$ cat src/rtl/dram_access_ctrl.sv
// dram_access_ctrl: single-outstanding load/store initiator for the data-RAM port.
// Drives dram pins for one ISSUE cycle and returns one response per request.
module dram_access_ctrl #(
    parameter int ADDR_W  = 11,
    parameter int WDATA_W = 24,
    parameter int RDATA_W = 16,
    parameter int RD_LAT  = 1,
    parameter int DEPTH   = 2048
) (
    input  logic               clk,
    input  logic               rst,
    input  logic               req_valid,
    output logic               req_ready,
    input  logic               req_write,
    input  logic [ADDR_W-1:0]  req_addr,
    input  logic [WDATA_W-1:0] req_wdata,
    output logic               resp_valid,
    input  logic               resp_ready,
    output logic               resp_write,
    output logic               resp_err,
    output logic [RDATA_W-1:0] resp_rdata,
    output logic [ADDR_W-1:0]  mem_address,
    output logic [WDATA_W-1:0] mem_write_data,
    output logic               mem_read_not_write,
    output logic               mem_cs,
    input  logic [RDATA_W-1:0] mem_read_data
);
    typedef enum logic [1:0] {IDLE, ISSUE, WAIT, RESP} state_t;
    state_t state, state_n;
    logic [1:0] cnt;
    logic accept, in_range, last;
    assign req_ready = (state == IDLE) & ~rst;
    assign accept = req_valid & req_ready;
    assign in_range = 32'(req_addr) < DEPTH;
    assign last = cnt == 2'(RD_LAT - 1);
    assign mem_cs = state == ISSUE;
    assign mem_read_not_write = ~(mem_cs & resp_write);
    assign resp_valid = state == RESP;
    always_comb begin
        state_n = state;
        unique case (state)
            IDLE:    state_n = accept ? (in_range ? ISSUE : RESP) : IDLE;
            ISSUE:   state_n = resp_write ? RESP : WAIT;
            WAIT:    state_n = last ? RESP : WAIT;
            RESP:    state_n = resp_ready ? IDLE : RESP;
            default: state_n = IDLE;
        endcase
    end
    // mem_address/mem_write_data double as the request latch so the dram pins only move on accept
    always_ff @(posedge clk) begin
        if (rst) begin
            state          <= IDLE;
            cnt            <= '0;
            resp_write     <= 1'b0;
            resp_err       <= 1'b0;
            resp_rdata     <= '0;
            mem_address    <= '0;
            mem_write_data <= '0;
        end else begin
            state <= state_n;
            cnt   <= (state == WAIT) ? cnt + 2'd1 : '0;
            if (accept) begin
                resp_write <= req_write;
                resp_err   <= ~in_range;
                resp_rdata <= '0;
                if (in_range) begin
                    mem_address    <= req_addr;
                    mem_write_data <= req_wdata;
                end
            end
            if (state == WAIT && last)
                resp_rdata <= mem_read_data;
        end
    end
endmodule

$ cat config.mk
export PLATFORM = asap7
export DESIGN_NAME = dram_access_ctrl
export DESIGN_NICKNAME = d
export VERILOG_FILES = /design/src/rtl/dram_access_ctrl.sv
export SDC_FILE = /design/constraint.sdc
export NUM_CORES = 1
export LEC_CHECK = 0
export BUFFER_PORTS_ARGS = -buffer_cell BUFx2_ASAP7_75t_R
export CAP_MARGIN = 15
export CORE_MARGIN = 1.2
export CORE_UTILIZATION = 48
export CORNER = TC
export DETAILED_ROUTE_END_ITERATION = 8
export PLACE_DENSITY = 0.82
export SLEW_MARGIN = 5
export SYNTH_ARGS = -nofsm -noshare
export SYNTH_HDL_FRONTEND = slang
export SYNTH_SLANG_ARGS = --single-unit
$ cat constraint.sdc
# times in ps, capacitances in fF
create_clock -name clk -period 278 [get_ports clk]
set_input_delay 27.8 -clock clk [delete_from_list [all_inputs] [get_ports clk]]
set_output_delay 27.8 -clock clk [all_outputs]
set_load 3 [all_outputs]
$ cat asap7_excerpts/config.mk
# From asap7/config.mk (excerpt)
# The design's config.mk overrides what is set with ?=.
export DONT_USE_CELLS          = *x1p*_ASAP7* *xp*_ASAP7*
export DONT_USE_CELLS          += SDF* ICG*
export IO_PLACER_H             ?= M4
export IO_PLACER_V             ?= M5
export MIN_ROUTING_LAYER       ?= M2
export MIN_CLK_ROUTING_LAYER   ?= M4
export MAX_ROUTING_LAYER       ?= M7
$ cat asap7_excerpts/tech.lef
# From asap7/lef/asap7_tech_1x_201209.lef (excerpt)
LAYER M2
  TYPE ROUTING ;
  DIRECTION HORIZONTAL ;
  WIDTH 0.018 ;
  PITCH 0.045 0.036 ;
END M2
LAYER M3
  TYPE ROUTING ;
  DIRECTION VERTICAL ;
  PITCH 0.036 ;
  WIDTH 0.018 ;
END M3
LAYER M4
  TYPE ROUTING ;
  DIRECTION HORIZONTAL ;
  PITCH 0.048 ;
  WIDTH 0.024 ;
END M4
LAYER M5
  TYPE ROUTING ;
  DIRECTION VERTICAL ;
  PITCH 0.048 ;
  WIDTH 0.024 ;
END M5
LAYER M6
  TYPE ROUTING ;
  DIRECTION HORIZONTAL ;
  PITCH 0.064 ;
  WIDTH 0.032 ;
END M6
LAYER M7
  TYPE ROUTING ;
  DIRECTION VERTICAL ;
  PITCH 0.064 ;
  WIDTH 0.032 ;
  TYPE ROUTING ;
  DIRECTION VERTICAL ;
END M7
# From asap7/lef/asap7sc7p5t_28_R_1x_220121a.lef (excerpt)
SITE asap7sc7p5t
  CLASS CORE ;
  SIZE 0.054 BY 0.270 ;
END asap7sc7p5t
$ cat asap7_excerpts/setRC.tcl
# From asap7/setRC.tcl (excerpt)
# Resistance in kohm and capacitance in fF, per um of wire. Final timing uses extracted values instead.
set_layer_rc -layer M2 -resistance 4.62311E-02 -capacitance 1.84542E-01
set_layer_rc -layer M3 -resistance 3.63251E-02 -capacitance 1.53955E-01
set_layer_rc -layer M4 -resistance 2.03083E-02 -capacitance 1.89434E-01
set_layer_rc -layer M5 -resistance 1.93005E-02 -capacitance 1.71593E-01
set_layer_rc -layer M6 -resistance 1.18619E-02 -capacitance 1.76146E-01
set_layer_rc -layer M7 -resistance 1.25311E-02 -capacitance 1.47030E-01
set_wire_rc -signal -resistance 3.23151E-02 -capacitance 1.73323E-01
set_wire_rc -clock -resistance 5.13971E-02 -capacitance 1.44549E-01
$ cat asap7_excerpts/cells.lib
/* Excerpt of the cell library that the flow read, with its values unchanged. It holds, for a
   selection of cell families, the type with the most instances after synthesis. It also covers part
   of the worst setup path after layout. Delay tables are given for some arcs of that path. Further
   tables are examples, with their first few index points only. Units and nominal conditions, the
   same in each file, are given once. Everything else is left out. */
/* asap7/lib/NLDM/asap7sc7p5t_INVBUF_RVT_TT_nldm_220122.lib.gz */
library (asap7sc7p5t_INVBUF_RVT_TT_nldm_211120) {
  delay_model : table_lookup;
  capacitive_load_unit (1,ff);
  leakage_power_unit : "1pW";
  time_unit : "1ps";
  voltage_unit : "1V";
  input_threshold_pct_fall : 50;
  input_threshold_pct_rise : 50;
  nom_temperature : 25;
  nom_voltage : 0.7;
  output_threshold_pct_fall : 50;
  output_threshold_pct_rise : 50;
  slew_lower_threshold_pct_fall : 10;
  slew_lower_threshold_pct_rise : 10;
  slew_upper_threshold_pct_fall : 90;
  slew_upper_threshold_pct_rise : 90;
  operating_conditions (PVT_0P7V_25C) {
    process : 1;
    temperature : 25;
    voltage : 0.7;
  }
  lu_table_template (delay_template_7x7_x1) {
    variable_1 : input_net_transition;
    variable_2 : total_output_net_capacitance;
  }
  cell (BUFx2_ASAP7_75t_R) {
    area : 0.0729;
    pin (Y) {
      direction : output;
      function : "A";
      timing () {
        related_pin : "A";
        timing_sense : positive_unate;
        timing_type : combinational;
        cell_fall (delay_template_7x7_x1) {
          index_1 ("5, 10, 20, 40, 80, 160, 320");
          index_2 ("1.44, 2.88, 5.76, 11.52, 23.04, 46.08, 92.16");
          values ( \
            "18.469, 21.5177, 26.7805, 36.4587, 55.2937, 92.8053, 167.651", \
            "20.1543, 23.2247, 28.4881, 38.1668, 57.0363, 94.5265, 169.396", \
            "23.8343, 26.8191, 32.0155, 41.7962, 60.6564, 98.2173, 173.081", \
            "30.2713, 33.4216, 38.7057, 48.4234, 67.1997, 104.667, 179.54", \
            "39.1506, 42.5447, 48.1008, 57.9234, 76.8625, 114.324, 189.127", \
            "51.4428, 55.2048, 61.1634, 71.2342, 90.1515, 127.804, 202.553", \
            "67.8243, 72.1925, 78.8022, 89.4095, 108.375, 145.638, 220.33" \
          );
        }
      }
    }
    pin (A) {
      direction : input;
      capacitance : 0.534279;
    }
  }
  cell (INVx1_ASAP7_75t_R) {
    area : 0.04374;
    leakage_power () {
      value : 51.1588;
    }
    pin (Y) {
      direction : output;
      function : "!A";
      timing () {
        related_pin : "A";
        timing_sense : negative_unate;
        timing_type : combinational;
        cell_fall (delay_template_7x7_x1) {
          index_1 ("5, 10, 20, 40, 80, 160, 320");
          index_2 ("0.72, 1.44, 2.88, 5.76, 11.52, 23.04, 46.08");
          values ( \
            "6.00518, 8.39622, 13.0781, 22.4237, 41.1426, 78.379, 153.031", \
            "7.71302, 10.1596, 14.8368, 24.1492, 42.761, 80.0613, 154.617", \
            "10.1061, 13.3743, 18.4017, 27.697, 46.399, 83.5346, 158.105", \
            "13.269, 17.8226, 24.5832, 35.049, 53.655, 90.7296, 165.181", \
            "17.3575, 23.7179, 33.1966, 47.1425, 68.0362, 105.158, 179.514", \
            "22.5185, 31.2389, 44.3655, 63.7283, 92.1292, 134.491, 208.906", \
            "28.6074, 40.4989, 58.5851, 85.3283, 124.678, 182.428, 267.697" \
          );
        }
      }
    }
    pin (A) {
      direction : input;
      capacitance : 0.619928;
    }
  }
}
/* asap7/lib/NLDM/asap7sc7p5t_SEQ_RVT_TT_nldm_220123.lib */
library (asap7sc7p5t_SEQ_RVT_TT_nldm_220123) {
  lu_table_template (delay_template_7x7) {
    variable_1 : input_net_transition;
    variable_2 : total_output_net_capacitance;
  }
  power_lut_template (passive_power_template_7x1) {
    variable_1 : input_transition_time;
  }
  cell (DFFHQNx1_ASAP7_75t_R) {
    area : 0.2916;
    leakage_power () {
      value : 229.737;
    }
    pin (QN) {
      direction : output;
      function : "IQN";
      timing () {
        related_pin : "CLK";
        timing_sense : non_unate;
        timing_type : rising_edge;
        cell_rise (delay_template_7x7) {
          index_1 ("5, 10, 20, 40, 80, 160, 320");
          index_2 ("0.72, 1.44, 2.88, 5.76, 11.52, 23.04, 46.08");
          values ( \
            "46.8856, 51.7585, 59.6949, 73.0025, 96.6372, 142.289, 233.065", \
            "48.6113, 53.4897, 61.4278, 74.7336, 98.3684, 144.016, 234.801", \
            "51.8696, 56.7494, 64.6866, 77.9935, 101.628, 147.28, 238.056", \
            "57.2704, 62.1524, 70.0953, 83.3979, 107.046, 152.682, 243.462", \
            "64.7174, 69.5804, 77.5282, 90.8352, 114.478, 160.117, 250.894", \
            "74.8327, 79.7006, 87.6505, 100.964, 124.6, 170.263, 261.046", \
            "88.0252, 92.9301, 100.866, 114.184, 137.832, 183.475, 274.383" \
          );
        }
      }
    }
    pin (CLK) {
      direction : input;
      capacitance : 0.474736;
      internal_power () {
        when : "(!D * !QN)";
        fall_power (passive_power_template_7x1) {
          index_1 ("5, 10");
          values ( \
            "0.573837, 0.570405" \
          );
        }
      }
    }
    pin (D) {
      direction : input;
      capacitance : 0.558822;
    }
    ff (IQN,IQNN) {
      clocked_on : "CLK";
      next_state : "!D";
    }
  }
}
/* asap7/lib/NLDM/asap7sc7p5t_SIMPLE_RVT_TT_nldm_211120.lib.gz */
library (asap7sc7p5t_SIMPLE_RVT_TT_nldm_211120) {
  power_lut_template (power_template_7x7_x1) {
    variable_1 : input_transition_time;
    variable_2 : total_output_net_capacitance;
  }
  cell (AND3x1_ASAP7_75t_R) {
    area : 0.08748;
    leakage_power () {
      value : 100.76;
    }
    pin (Y) {
      direction : output;
      function : "(A * B * C)";
      internal_power () {
        related_pin : "C";
        rise_power (power_template_7x7_x1) {
          index_1 ("5, 10, 20");
          index_2 ("0.72, 1.44, 2.88");
          values ( \
            "0.0961498, 0.100344, 0.104852", \
            "0.092988, 0.09699, 0.101525", \
            "0.0883267, 0.0919577, 0.0942104" \
          );
        }
      }
    }
    pin (A) {
      direction : input;
      capacitance : 0.589755;
    }
    pin (B) {
      direction : input;
      capacitance : 0.553015;
    }
    pin (C) {
      direction : input;
      capacitance : 0.55229;
    }
  }
}
# The excerpt's cells in the synthesized netlist
[synth_cells_by_type]
columns = ["cell", "count", "total_area_um2"]
rows = [
  ["DFFHQNx1", 56, 16.330],
  ["INVx1", 54, 2.362],
  ["AND3x1", 38, 3.324],
  ["BUFx2", 9, 0.656],
  ["types not in the excerpt (17)", 80, 8.004],
  ["total", 237, 30.676],
]

# Cell delays on the worst setup path of the routed design
# Loads are pin plus wire capacitance. Wire resistance can move a delay away from a plain table lookup.
[layout_launch]
path_type = "reg-to-output"
launch_clk_at_ps = 57.6
[layout_path_arcs]
columns = ["cell", "arc", "edges", "wire_delay_in_ps", "in_slew_ps", "fanout", "output_load_fF", "arc_delay_ps"]
rows = [
  ["DFFHQNx1", "CLK -> QN", "rise -> rise", 0.0, 45.8, 5, 3.93, 75.9],
  ["INVx1", "A -> Y", "rise -> fall", 0.2, 47.0, 5, 3.82, 29.5],
  ["OR3x1", "A -> Y", "fall -> fall", 0.2, 36.7, 1, 0.68, 34.0],
  ["BUFx2", "A -> Y", "fall -> fall", 0.1, 12.3, 1, 3.31, 24.7],
]
[layout_path_end]
arrival_time_ps = 222.5
t_required_ps = 250.2
setup_slack_ps = 27.7

==> metrics.cfg <==
[logic_synthesis]
synth_compound_area_frac=0.170
synth_cells=237
synth_area_leaders=DFFHQNx1, AND3x1, AO21x1
yosysTopAreaCell=DFFHQNx1
synthFlopType=DFFHQNx1
yosysSeqAreaShare=0.532
synth_comb_area_leader=compound AO/OA/AOI/OAI gates
synth-async-reset-ratio=0
synthSimpleGateAreaFrac=0.154
synth_xor_area_frac=0.00523
yosys_warnings=1
syn-cell-area_sq_um=30.7
ys_ff_latch=56
ys_types=21
synth_top_cell_area_share=0.532
synth.avg_cell_area_sq_um=0.129
synth_nets=293
synth_fa_ha_area_frac=0

[routing]
via_count=3004
drt-m2-wl_um=272
firstDrtPassIters=4
drc=0
wl_per_cell_um=1.58
viasPerCell=5.91
m3_length_um=389
totalWireLength_um=801
ant_nets=0
wl_m4_um=75
drt-initial-drc-count=81

[timing]
fin_crit_ps=250
hold_viol=0
report.final.slew_viol_count=0
timing.final.crit_share=0.900
fin_skew_ps=5.86
fmax_mhz=4000
setup_viol=0
worst_slew_pin_slew_ps=72.9
slew_headroom=0.772
rsz0062_at_grt=false
fin_tns_setup_ps=0

[grt]
grt_pass1_wl_um=1240
grt_pass1_vias=2810
grt_usage=0.0879
grt_max_degree=37
overflow=0

[critical_path]
critPathCaptureType=output port
crit_path_start_kind=register
cp.arrival_ps=223
worst-path-buf-inv=2
path_class=register to output port
required_ps=250
critPathTopFamily=flip-flops
crit_fanout=5
slowest_delay_ps=76
crit_chain=INVx1 -> OR3x1 -> BUFx2
critical-path-slowest-cell=DFFHQNx1
rrSetupSlack_ps=34

[floorplan]
die_area_sq_um=108
die_h_um=10.4
num_rows=29
die_width_um=10.4
core_sq_um=62.2
initial_utilization=0.494
pin_count=113

[layout]
seq_area_sq_um=16.3
mostFrequentLayoutCells=BUFx2, DFFHQNx1, INVx1
final_common_cell=BUFx2
fin_nets=506
syn_to_final_growth_pct=55.3
diodes=0
final_cells=508
multi_input_area_sq_um=10.1
fillCellCount=285
drive_gt1_frac=0.529

[cts]
cts_buffers=5
post_cts_resized=0
clock_latency_ps=58
cts_sinks=56
cts_root_buf=BUFx2
htree_levels=2
path_clk_slew_ps=46
cts_buffer_depth=2
cts_tree=done

[power]
power.density_nw_per_um2=11100
p_leak_nw=43.5
p_int_uw=377
p_seq_frac=0.522
combPwrFrac=0.276
ir_drop_v=0.00340
p_switching_uw=151
clkPwrFrac=0.203
switching_share=0.286

[job]
cap_violations=0

[place]
port_buffers=111
dp.cells=393
place_hpwl_um=508
place_congestion=0.519

[min_path]
hold_path.class=input port to register

[run_status]
status=completed

metrics by stage:
| step | setup WS [ps] | total power [mW] | area [sq um] | util | hold WS (ps) |
|---|---|---|---|---|---|
| 2_1_floorplan | 44.6 | 0.370 | 30.7 | - | 22.5 |
| 3_3_place_gp | 43.1 | 0.404 | 39.1 | 0.630 | 50.4 |
| 3_5_place_dp | 39.7 | 0.405 | 39.1 | 0.630 | 50.8 |
| 4_1_cts | 27.5 | 0.525 | 46.8 | 0.753 | 0.116 |
| 5_1_grt | 18.1 | 0.542 | 47.6 | 0.767 | 10.8 |
| 6_report | 27.7 | 0.528 | 47.6 | 0.767 | 14.1 |
state kept, by name (all words and copies together), names as in the netlist:
signal and count:
cnt 2, mem_address 11, mem_write_data 24, resp_rdata 16, resp_write 1, state 2
layout make-up:
class                           instances  area share
Clock buffer                            7      0.0135
Inverter                               55      0.0514
Multi-Input combinational cell        108       0.212
Sequential cell                        56       0.343
Tap cell                               58      0.0355
Tie cell                                1    0.000918
Timing Repair Buffer                  223       0.344
synthesized netlist by cell type, types with 2 or more instances:
cell      instances
AND2x2            3
AND3x1           38
AND4x1            2
AO21x1           37
AO32x1           16
BUFx2             9
BUFx6f            6
DFFHQNx1         56
INVx1            54
NAND2x1           2
NOR2x1            3
OR3x1             2
layer usage:
metal	part of all wire	GRT usage	vias to the layer above
M7	0	0	-
M6	0	0	0
M5	0.080	0.0481	0
M4	0.094	0.0279	67
M3	0.49	0.184	211
M2	0.34	0.167	1534
M1	-	-	1192
power by group through the flow:
stage          clock [mW]  combinational (mW)  sequential [mW]
3_5_place_dp            0               0.119            0.287
3_3_place_gp            0               0.118            0.286
2_1_floorplan           0              0.0850            0.285
5_1_grt             0.113               0.152            0.276
6_report            0.107               0.146            0.275
4_1_cts             0.108               0.142            0.275
path summary, 6_finish.rpt:
| path | from | end | cells past startpoint |
|---|---|---|---|
| max | state[1]$_SDFF_PP0_ | mem_read_not_write | 3 |
| min reg2reg | resp_rdata[4]$_SDFFE_PP0P_ | resp_rdata[4]$_SDFFE_PP0P_ | 2 |
| min | rst | state[0]$_SDFF_PP0_ | 4 |
| max reg2reg | state[1]$_SDFF_PP0_ | resp_rdata[6]$_SDFFE_PP0P_ | 4 |
tightest hold or removal path, stage by stage:
cell	delay (ps)
BUFx2	13
BUFx2	23
BUFx2	21
AOI21x1	8
cells by family (layout without fill, tap and decap cells):
| logic type | after synthesis | count (layout) |
|---|---|---|
| AOI/OAI and AO/OA | 54 | 54 |
| DFF | 56 | 56 |
| and+or+nand+nor | 53 | 53 |
| xor gates and xnor gates | 1 | 1 |
| other | 1 | 1 |
| buffers and inverters | 72 | 285 |
what timing repair did:
action | CTS | global route
setup buffers | 0 | 0
endpoints found under the hold margin | 54 | 12
setup endpoints to repair | 0 | 0
hold buffers | 96 | 12
Note: power is estimated with default switching activity, not from simulation.
